<file path="src/rtl/comparenb_seq.sv">
// rtl/comparenb_seq.sv - bit-serial MSB-first signed/unsigned magnitude comparator
module comparenb_seq #(
  parameter int WIDTH = 8
) (
  input  logic             clk,
  input  logic             rst,
  input  logic             start,
  input  logic             sgn,
  input  logic [WIDTH-1:0] a,
  input  logic [WIDTH-1:0] b,
  output logic             busy,
  output logic             done,
  output logic             lt,
  output logic             eq,
  output logic             gt,
  output logic             y
);

  typedef enum logic {IDLE, RUN} state_t;

  state_t           state;
  logic [WIDTH-1:0] sh_a;
  logic [WIDTH-1:0] sh_b;
  logic             sh_sgn;
  logic [5:0]       cnt;
  logic             decided;
  logic             dec_lt;
  logic             dec_gt;

  logic             nxt_decided;
  logic             nxt_lt;
  logic             nxt_gt;
  logic             msb_a;
  logic             msb_b;
  logic             first_bit;

  // The first examined bit is the sign bit; in signed mode a 1 there means smaller.
  always_comb begin
    msb_a       = sh_a[WIDTH-1];
    msb_b       = sh_b[WIDTH-1];
    first_bit   = (cnt == 6'(WIDTH));
    nxt_decided = decided;
    nxt_lt      = dec_lt;
    nxt_gt      = dec_gt;
    if (!decided && (msb_a != msb_b)) begin
      nxt_decided = 1'b1;
      if (sh_sgn && first_bit) begin
        nxt_lt = msb_a;
        nxt_gt = msb_b;
      end else begin
        nxt_lt = msb_b;
        nxt_gt = msb_a;
      end
    end
  end

  always_ff @(posedge clk) begin
    if (rst) begin
      state   <= IDLE;
      sh_a    <= '0;
      sh_b    <= '0;
      sh_sgn  <= 1'b0;
      cnt     <= '0;
      decided <= 1'b0;
      dec_lt  <= 1'b0;
      dec_gt  <= 1'b0;
      busy    <= 1'b0;
      done    <= 1'b0;
      lt      <= 1'b0;
      eq      <= 1'b0;
      gt      <= 1'b0;
      y       <= 1'b0;
    end else begin
      done <= 1'b0;
      case (state)
        IDLE: begin
          if (start) begin
            sh_a    <= a;
            sh_b    <= b;
            sh_sgn  <= sgn;
            cnt     <= 6'(WIDTH);
            decided <= 1'b0;
            dec_lt  <= 1'b0;
            dec_gt  <= 1'b0;
            busy    <= 1'b1;
            state   <= RUN;
          end
        end
        RUN: begin
          sh_a    <= sh_a << 1;
          sh_b    <= sh_b << 1;
          cnt     <= cnt - 6'd1;
          decided <= nxt_decided;
          dec_lt  <= nxt_lt;
          dec_gt  <= nxt_gt;
          if (cnt == 6'd1) begin
            lt    <= nxt_lt;
            gt    <= nxt_gt;
            eq    <= ~nxt_decided;
            y     <= nxt_lt | ~nxt_decided;
            done  <= 1'b1;
            busy  <= 1'b0;
            state <= IDLE;
          end
        end
        default: state <= IDLE;
      endcase
    end
  end

endmodule

</file>
<file path="config.mk">
export PLATFORM = asap7
export DESIGN_NAME = comparenb_seq
export DESIGN_NICKNAME = d
export VERILOG_FILES = /design/src/rtl/comparenb_seq.sv
export SDC_FILE = /design/constraint.sdc
export NUM_CORES = 1
export LEC_CHECK = 0
export BUFFER_PORTS_ARGS = -buffer_cell BUFx2_ASAP7_75t_R
export CAP_MARGIN = 20
export CORE_MARGIN = 3
export CORE_UTILIZATION = 45
export CORNER = TC
export DETAILED_ROUTE_END_ITERATION = 8
export GPL_ROUTABILITY_DRIVEN = 0
export MAX_ROUTING_LAYER = M5
export PLACE_DENSITY = 0.66
export SLEW_MARGIN = 20
export SYNTH_ARGS = -nofsm -noshare
export SYNTH_HDL_FRONTEND = slang
export SYNTH_SLANG_ARGS = --single-unit
</file>
<file path="constraint.sdc">
# times in ps, capacitances in fF
create_clock -name clk -period 501 [get_ports clk]
set_input_delay 50.1 -clock clk [delete_from_list [all_inputs] [get_ports clk]]
set_output_delay 50.1 -clock clk [all_outputs]
set_load 5 [all_outputs]
</file>
==> metrics.csv, run 1 <==
stage,metric,value,unit
critical_path,CP max stage cell,AND5x1,
finish,fill cell count,276,
finish,"commonest cells after routing, fill and taps aside","DFFHQNx1, BUFx2, NAND2x1",
synth,Compound-Gate Fraction of Synth Area,0.298,
drt,final wirelength,447,µm
drt,drt pass-1 iters,4,
drt,DR WL/cell,1.79,µm
cts,root buffer cell,BUFx2,
finish,Ant. Diodes,0,
finish,"most common cell after layout, fill and taps aside",DFFHQNx1,
synth,syn nets,198,
drt,vias per std cell,6.42,
sta,Slew @ Worst Pin,173,ps
sta,Final period util,0.544,
synth,post-synth cell types,25,
synth,post-synthesis adder-cell area fraction,0,
synth,mapped cell area,24.2,µm²
finish,share of cells above drive strength 1,0.364,
critical_path,CP Depth,6,
synth,sequential area share after synthesis,0.398,
drt,# DRC,0,
cts,postcts setup bufs,0,
drt,Post-DRT Antenna Nets,0,
critical_path,CP Data Arrival Time,322,ps
cts,# clock sinks,33,
critical_path,worst-path cell chain,BUFx3 -> INVx1 -> AND5x1 -> AOI211x1 -> AO21x1 -> AND2x2,
synth,largest family of logic cells by synthesized area,compound AO/OA/AOI/OAI gates,
finish,# nets final,217,
sta,Final min period,273,ps
power_and_ir_drop,Worst VDD drop,2.04,mV
sta,fmax,3670,MHz
critical_path,Max stage delay on crit path,58,ps
power_and_ir_drop,Leakage Power,20.4,nW
sta,hold_ws,25.9,ps
cts,Clock Latency Late Sink,52,ps
synth,Simple-Gate Fraction of Synth Area,0.211,
sta,final setup vio count,0,
sta,max_slew headroom,0.460,
placement,DP HPWL,338,µm
critical_path,Crit path buffers/inverters,2,
sta,Fin. Hold Viols,0,
run,max-cap check violation count,0,
floorplan,die area,178,µm²
cts,Clock Pin Slew Worst Setup and Hold Paths,33,ps
floorplan,Die Y,13.3,µm
critical_path,Setup CP Type,reg2reg,
synth,cells after synthesis,178,
drt,via count,1606,
hold_path,hold depth,2,
cts,"Hold-fix buffers, CTS",0,
critical_path,cell family with most CP delay,buffers and inverters,
finish,Layout area overhead,12.9,%
cts,post-CTS sizing,0,
cts,H-tree Lvls,2,
sta,Slew Limit Fails,0,
cts,clock tree buffer depth,2,
cts,Inserted Clock Buffers,5,
cts,CTS tree,built,
floorplan,Initial Util,0.473,
critical_path,crit start category,flip-flop,
floorplan,Die W,13.3,µm
run_status,outcome,finished clean,
sta,RSZ-0062 raised after global routing,no,
critical_path,CP endpoint kind,flip-flop,
global_route,first-pass GRT wire length,731,µm
critical_path,"critical path fanouts, max",27,
finish,"Core Util, Final",0.534,
critical_path,R2R depth,6,
sta,Worst Clk Skew,4.70,ps
global_route,number of global-route vias before repair,1567,
critical_path,Required @ worst endpoint,551,ps
floorplan,core region area,51.2,µm²
drt,First DRT Iteration DRCs,46,
power_and_ir_drop,"Power, Total",0.180,mW
sta,Final TNS setup,0,ps
global_route,grt ovf,0,
synth,Syn. warnings,1,
synth,register bit total from synthesis,33,
floorplan,num rows,26,
power_and_ir_drop,PD cells,6610,nW/µm²
placement,pre-CTS WS,235,ps
sta,worst setup margin,228,ps
synth,Avg Synthesized Cell Area,0.136,µm²
global_route,Tot GR Track Use,0.0406,
synth,XOR/XNOR Fraction of Synth Area,0.00663,
global_route,largest net degree at the start of global routing,41,
hold_path,Worst Hold Class,in2reg,
placement,port bufs,25,
floorplan,io pins,26,
metrics by stage:
step	area [µm²]	cells
CTS	27.3	250
floorplan	24.2	178
detailed placement	26.5	242
finish	27.3	250
global placement	26.5	242
global route	27.3	250
cells by family after synthesis:
| kind of cell | Yosys count |
|---|---|
| AO/OA/AOI/OAI | 56 |
| AND/OR/NAND/NOR | 54 |
| buffers and inverters | 34 |
| flip-flops | 33 |
| XOR/XNOR | 1 |
sequential cells by signal (all words and copies together) (netlist names):
signal,count
decided,1
dec_lt,1
gt,1
dec_gt,1
y,1
eq,1
state,1
cnt,6
sh_sgn,1
sh_a,8
lt,1
sh_b,8
done,1
busy,1
routing by layer:
layer	GRT usage	vias to the layer above	wire length, µm
M1	-	657	-
M2	0.0603	852	162
M3	0.0575	73	205
M4	0.0217	24	53
M5	0.0142	0	26
M6	-	0	0
M7	-	-	0
synthesized netlist by cell type:
library cell	number	area share
AND2x2	3	0.011
AND3x1	7	0.025
AND5x1	1	0.0048
AND5x2	1	0.012
AO21x1	6	0.022
AO32x1	1	0.0048
AO32x2	1	0.0054
AOI211x1	16	0.12
AOI21x1	3	0.014
BUFx2	13	0.039
BUFx6f	2	0.012
DFFHQNx1	33	0.40
INVx1	18	0.033
INVx2	1	0.0024
NAND2x1	23	0.083
NAND3x1	1	0.0066
NOR2x1	7	0.025
NOR2x2	1	0.0060
OA211x2	21	0.10
OA21x2	6	0.025
OAI21x1	2	0.0096
OR2x2	2	0.0072
OR3x1	7	0.025
OR4x1	1	0.0042
XNOR2x2	1	0.0066
power breakdown:
group,switching [mW],internal [mW],leakage [nW]
Combinational,0.0176,0.0171,12.0
Sequential,0.00539,0.0850,7.41
Clock,0.0266,0.0287,1.02
layout make-up:
cell class | count | area [µm²] | share of cell area
multi-input combinational | 111 | 12.5 | 0.457
sequential | 33 | 9.62 | 0.352
timing repair buffer | 27 | 2.00 | 0.0731
tap | 52 | 1.52 | 0.0555
clock buffer | 8 | 0.846 | 0.0310
inverter | 19 | 0.846 | 0.0310
worst paths after layout:
| check | startpoint | endpoint | slack (ps) |
|---|---|---|---|
| setup / recovery | state | cnt[5] | 228 |
| hold / removal | sgn | sh_sgn | 26 |
| setup reg to reg | state | cnt[5] | 228 |
| hold reg to reg | sh_a[3] | sh_a[4] | 53 |
Note: power is estimated with default switching activity, not from simulation.
==> run 2: changes to the inputs <==
--- a/config.mk
+++ b/config.mk
@@ -5,6 +5,7 @@
 export SDC_FILE = /design/constraint.sdc
 export NUM_CORES = 1
 export LEC_CHECK = 0
+export ABC_AREA = 1
 export BUFFER_PORTS_ARGS = -buffer_cell BUFx2_ASAP7_75t_R
 export CAP_MARGIN = 20
 export CORE_MARGIN = 3
@@ -13,7 +14,7 @@
 export DETAILED_ROUTE_END_ITERATION = 8
 export GPL_ROUTABILITY_DRIVEN = 0
 export MAX_ROUTING_LAYER = M5
-export PLACE_DENSITY = 0.66
+export PLACE_DENSITY = 0.65
 export SLEW_MARGIN = 20
 export SYNTH_ARGS = -nofsm -noshare
 export SYNTH_HDL_FRONTEND = slang
==> constraint.sdc (replaced) <==
# times in ps, capacitances in fF
create_clock -name clk -period 264 [get_ports clk]
set_input_delay 26.4 -clock clk [delete_from_list [all_inputs] [get_ports clk]]
set_output_delay 26.4 -clock clk [all_outputs]
set_load 5 [all_outputs]
==> run 2 against run 1 <==
Against the previous run: final area up 2.9%; critical path type unchanged; synthesized cell count up 10%; setup slack worse by 200 ps; die area up 1.2%; highest routed layer unchanged; total power up 73%; largest cell class unchanged; clock-buffer cell count down 1; global-route usage up 0.33 points; critical path depth up 2; sequential power up 84%; register-to-register slack worse by 200 ps.
==> metrics.csv, run 2 <==
stage,metric,value,unit
run_status,outcome,finished clean,
synth,syn nets,216,
synth,post-synth top area cell,DFFHQNx1,
power_and_ir_drop,"Power, Total",0.312,mW
cts,root buffer cell,BUFx2,
drt,final wirelength,477,µm
synth,sequential area share after synthesis,0.389,
synth,mapped cell area,24.7,µm²
synth,top-area cell type share of the netlist area,0.389,
critical_path,Setup CP Type,reg2reg,
cts,clock tree buffer depth,2,
floorplan,io pins,26,
finish,"commonest cells after routing, fill and taps aside","INVx1, DFFHQNx1, BUFx2",
synth,Post-synth top flop,DFFHQNx1,
cts,Inserted Clock Buffers,5,
critical_path,Required @ worst endpoint,307,ps
global_route,largest net degree at the start of global routing,22,
power_and_ir_drop,PD cells,11100,nW/µm²
floorplan,die area,180,µm²
global_route,number of global-route vias before repair,1619,
global_route,grt ovf,0,
finish,Ant. Diodes,0,
power_and_ir_drop,Leakage Power,22.9,nW
global_route,first-pass GRT wire length,790,µm
finish,Finished Layout Cells,276,
sta,RSZ-0062 raised after global routing,no,
finish,share of cells above drive strength 1,0.357,
synth,cells after synthesis,196,
drt,# DRC,0,
placement,port bufs,25,
critical_path,crit start category,flip-flop,
sta,final setup vio count,0,
drt,DR WL/cell,1.73,µm
cts,# clock sinks,33,
finish,# nets final,244,
synth,Avg Synthesized Cell Area,0.126,µm²
drt,Post-DRT Antenna Nets,0,
sta,Final TNS setup,0,ps
sta,Final period util,0.898,
placement,DP HPWL,363,µm
drt,via count,1659,
floorplan,Die Y,13.4,µm
sta,fmax,4220,MHz
finish,Layout area overhead,13.6,%
synth,share of synthesized registers carrying an async set or reset,0,
finish,"most common cell after layout, fill and taps aside",INVx1,
finish,biggest regs,"sh_a: 8 flops, sh_b: 8 flops, cnt: 6 flops",
global_route,Tot GR Track Use,0.0440,
synth,register bit total from synthesis,33,
sta,max_slew headroom,0.778,
floorplan,Die W,13.4,µm
synth,Synth top cells by count,"INVx1, DFFHQNx1, NOR2x1",
run,max-cap check violation count,0,
critical_path,R2R Setup Slk,27,ps
synth,post-synth cell types,28,
hold_path,Worst Hold Class,in2reg,
synth,Syn. warnings,1,
floorplan,Initial Util,0.480,
sta,Slew Limit Fails,0,
power_and_ir_drop,Worst VDD drop,2.41,mV
drt,vias per std cell,6.01,
sta,Slew @ Worst Pin,71.1,ps
floorplan,num rows,26,
synth,top-count cell post-synth,INVx1,
synth,top post-synthesis cells by area,"DFFHQNx1, NOR2x1, INVx1",
sta,Worst Clk Skew,3.40,ps
cts,Clock Latency Late Sink,50,ps
critical_path,CP Data Arrival Time,280,ps
critical_path,CP endpoint kind,flip-flop,
critical_path,"critical path fanouts, max",5,
placement,placed insts,268,
cts,H-tree Lvls,2,
floorplan,core region area,51.6,µm²
drt,drt pass-1 iters,4,
finish,fill cell count,283,
sta,Final min period,237,ps
sta,Fin. Hold Viols,0,
cts,Clock Pin Slew Worst Setup and Hold Paths,30,ps
drt,First DRT Iteration DRCs,44,
cts,CTS tree,built,
[run 2: path summary, 6_finish.rpt]
check           end    from  depth (start not counted)
max          cnt[5]  cnt[0]                          8
min          dec_gt     rst                          2
max reg2reg  cnt[5]  cnt[0]                          8
min reg2reg      eq      eq                          1
[run 2: layout make-up]
type | instances | area (µm²) | area share
Clock buffer | 7 | 0.554 | 0.0197
Inverter | 39 | 1.79 | 0.0638
Multi-Input combinational cell | 116 | 12.5 | 0.443
Sequential cell | 33 | 9.62 | 0.343
Tap cell | 52 | 1.52 | 0.0540
Timing Repair Buffer | 29 | 2.16 | 0.0768
[run 2: report_power, final]
group,switching (mW),internal [mW]
logic,0.0388,0.0285
clock network,0.0483,0.0299
registers,0.00746,0.159
[run 2: per-layer routing]
layer	part of all wire	GRT usage	wire (µm)	up-vias
M7	0	-	0	-
M3	0.40	0.0522	191	59
M1	-	-	-	681
M4	0.069	0.0157	33	21
M2	0.45	0.0811	217	898
M5	0.073	0.0179	35	0
M6	0	-	0	0
[run 2: timing repair]
item | in CTS | in global routing
setup buffers | 0 | 0
endpoints found under the setup margin | 0 | 0
hold endpoints to repair | 1 | 0
hold buffers | 1 | 0
gates resized for setup | 0 | 0
[run 2: logic make-up (layout without fill, tap and decap cells)]
group | Yosys count | after routing | share of synthesized area
simple gates | 67 | 67 | 0.263
buf+inv | 47 | 75 | 0.107
compound gates | 48 | 48 | 0.234
xor+xnor | 1 | 1 | 0.00649
flops | 33 | 33 | 0.389
[run 2: through the flow]
stage          cell area, µm²  setup slack (ps)  hold WS (ps)   util
2_1_floorplan            24.7              37.3          37.2      -
3_3_place_gp             27.5              31.0          54.2  0.533
3_5_place_dp             27.5              25.4          54.5  0.533
4_1_cts                  28.1              27.5          2.75  0.545
5_1_grt                  28.1              20.2          3.62  0.545
6_report                 28.1              27.0          4.00  0.545
[run 2: critical path, stage by stage (launching register included)]
cell      delay (ps)
DFFHQNx1          76
NAND2x2           28
NOR2x2            22
NAND2x2           19
INVx3             12
NAND2x2           15
NOR2x2            16
AO21x2            31
NOR2x2             9
==> run 3: changes to the inputs <==
--- a/config.mk
+++ b/config.mk
@@ -5,7 +5,6 @@
 export SDC_FILE = /design/constraint.sdc
 export NUM_CORES = 1
 export LEC_CHECK = 0
-export ABC_AREA = 1
 export BUFFER_PORTS_ARGS = -buffer_cell BUFx2_ASAP7_75t_R
 export CAP_MARGIN = 20
 export CORE_MARGIN = 3
@@ -14,7 +13,8 @@
 export DETAILED_ROUTE_END_ITERATION = 8
 export GPL_ROUTABILITY_DRIVEN = 0
 export MAX_ROUTING_LAYER = M5
-export PLACE_DENSITY = 0.65
+export PLACE_DENSITY = 0.66
+export SKIP_LAST_GASP = 1
 export SLEW_MARGIN = 20
 export SYNTH_ARGS = -nofsm -noshare
 export SYNTH_HDL_FRONTEND = slang
==> run 3 against run 2 <==
Against the previous run: clock skew grew 1.6 ps; sequential cell count is the same; via count shrank 3.1%; core utilization shrank 0.19 points.
==> metrics.csv, run 3 (synthesis gave the netlist of run 1 again) <==
stage,metric,value,unit
critical_path,"Top cell by count, worst path",OR3x1,
cts,Inserted Clock Buffers,5,
hold_path,Worst Hold Class,in2reg,
critical_path,Setup CP Type,reg2reg,
floorplan,Die W,13.3,µm
drt,final wirelength,452,µm
critical_path,CP Data Arrival Time,301,ps
critical_path,R2R depth,5,
critical_path,crit start category,flip-flop,
finish,# nets final,222,
critical_path,worst-path cell chain,INVx1 -> OR3x1 -> OR3x1 -> OR2x2 -> OA211x2,
floorplan,die area,178,µm²
power_and_ir_drop,Leakage Power,21.1,nW
critical_path,CP endpoint kind,flip-flop,
finish,Ant. Diodes,0,
power_and_ir_drop,PD cells,12400,nW/µm²
critical_path,CP Launch Point,cnt[3],
sta,final setup vio count,0,
sta,Fin. Hold Viols,0,
global_route,number of global-route vias before repair,1593,
floorplan,Die Y,13.3,µm
sta,Slew @ Worst Pin,86.4,ps
finish,fill cell count,291,
cts,# clock sinks,33,
finish,area occupied by registers,9.62,µm²
sta,worst setup margin,9.50,ps
cts,H-tree Lvls,2,
cts,Clock Pin Slew Worst Setup and Hold Paths,32,ps
finish,share of cells above drive strength 1,0.379,
sta,RSZ-0062 raised after global routing,no,
run,max-cap check violation count,0,
floorplan,io pins,26,
finish,"commonest cells after routing, fill and taps aside","DFFHQNx1, BUFx2, NAND2x1",
drt,via count,1607,
drt,Post-DRT Antenna Nets,0,
critical_path,Max stage delay on crit path,69,ps
critical_path,R2R Setup Slk,10,ps
placement,pre-CTS WS,18.1,ps
critical_path,"critical path fanouts, max",8,
cts,root buffer cell,BUFx2,
sta,Slew Limit Fails,0,
finish,biggest regs,"sh_a: 8 flops, sh_b: 8 flops, cnt: 6 flops",
finish,Layout area overhead,14.9,%
drt,drt pass-1 iters,4,
cts,clock tree buffer depth,2,
critical_path,Crit path buffers/inverters,1,
drt,DR WL/cell,1.77,µm
sta,Final period util,0.964,
critical_path,Crit Reg-Reg Endpoint,eq,
placement,port bufs,25,
run_status,outcome,finished clean,
global_route,largest net degree at the start of global routing,27,
global_route,Tot GR Track Use,0.0419,
global_route,first-pass GRT wire length,752,µm
global_route,grt ovf,0,
placement,DP HPWL,341,µm
sta,Worst Clk Skew,5.03,ps
sta,Final min period,254,ps
power_and_ir_drop,"Power, Total",0.344,mW
critical_path,Worst setup endpoint,eq,
critical_path,cell family with most CP delay,simple AND/OR/NAND/NOR gates,
drt,# DRC,0,
critical_path,Required @ worst endpoint,311,ps
floorplan,core region area,51.2,µm²
critical_path,worst r2r src,cnt[3],
sta,Final TNS setup,0,ps
finish,"most common cell after layout, fill and taps aside",DFFHQNx1,
cts,Clock Latency Late Sink,52,ps
critical_path,CP Depth,5,
drt,vias per std cell,6.30,
critical_path,CP max stage cell,DFFHQNx1,
drt,First DRT Iteration DRCs,29,
sta,fmax,3930,MHz
finish,Multi-input gate area,12.5,µm²
floorplan,num rows,26,
sta,max_slew headroom,0.730,
floorplan,Initial Util,0.473,
cts,CTS tree,built,
power_and_ir_drop,Worst VDD drop,2.75,mV
run 3: changes by cell type in the layout (fill, tap and decap cells not counted), sizes merged, moves of 4 or more:
cell / delta
AND2: -15
AND3: +5
AO22: -6
AO221: -10
AOI21: -6
AOI211: +15
BUF: +4
INV: -20
NAND2: +8
NOR2: -17
OA21: -6
OA211: +20
OAI21: -4
run 3: through the flow:
stage	hold WS [ps]	util	area (µm²)	instances
after floorplan	23.2	-	24.2	178
after global placement	57.5	0.525	26.9	246
after detailed placement	58.0	0.525	26.9	246
after CTS	2.21	0.542	27.7	254
after global routing	3.38	0.543	27.8	255
final	6.08	0.543	27.8	255
run 3: what timing repair did:
action	in CTS	in global routing
setup buffers	0	0
resized for setup	0	0
hold buffers	0	1
hold endpoints to repair	0	1
run 3: final cells by class:
| cell class | count | area share |
|---|---|---|
| Clock buffer | 8 | 0.0304 |
| Multi-Input combinational cell | 111 | 0.449 |
| Sequential cell | 33 | 0.346 |
| Timing Repair Buffer | 32 | 0.0892 |
| Inverter | 19 | 0.0304 |
| Tap cell | 52 | 0.0546 |
run 3: how the worst min path moves through the flow:
| stage | startpoint | to | depth (start not counted) |
|---|---|---|---|
| 2_1_floorplan | rst | done | 1 |
| 3_3_place_gp | sh_b[6] | sh_b[7] | 1 |
| 3_5_place_dp | sh_a[3] | sh_a[4] | 1 |
| 4_1_cts | sgn | sh_sgn | 2 |
| 5_1_grt | a[0] | sh_a[0] | 3 |
| 6_report | a[0] | sh_a[0] | 3 |
run 3: routing by layer:
metal	vias to the layer above	wire, µm	GRT usage	part of all wire
M1	667	-	-	-
M2	857	176	0.0650	0.39
M3	61	206	0.0587	0.46
M4	22	45	0.0204	0.10
M5	0	24	0.0142	0.053
M6	0	0	-	0
M7	-	0	-	0
run 3: worst reg2reg max path, stage delays in order (launching register included):
cell and delay, ps:
DFFHQNx1 69, INVx1 19, OR3x1 34, OR3x1 55, OR2x2 37, OA211x2 35
run 3: report_power, final:
group          internal [mW]  switching (mW)
logic                 0.0341          0.0342
clock network         0.0545          0.0495
registers              0.161          0.0102
total                  0.250          0.0939
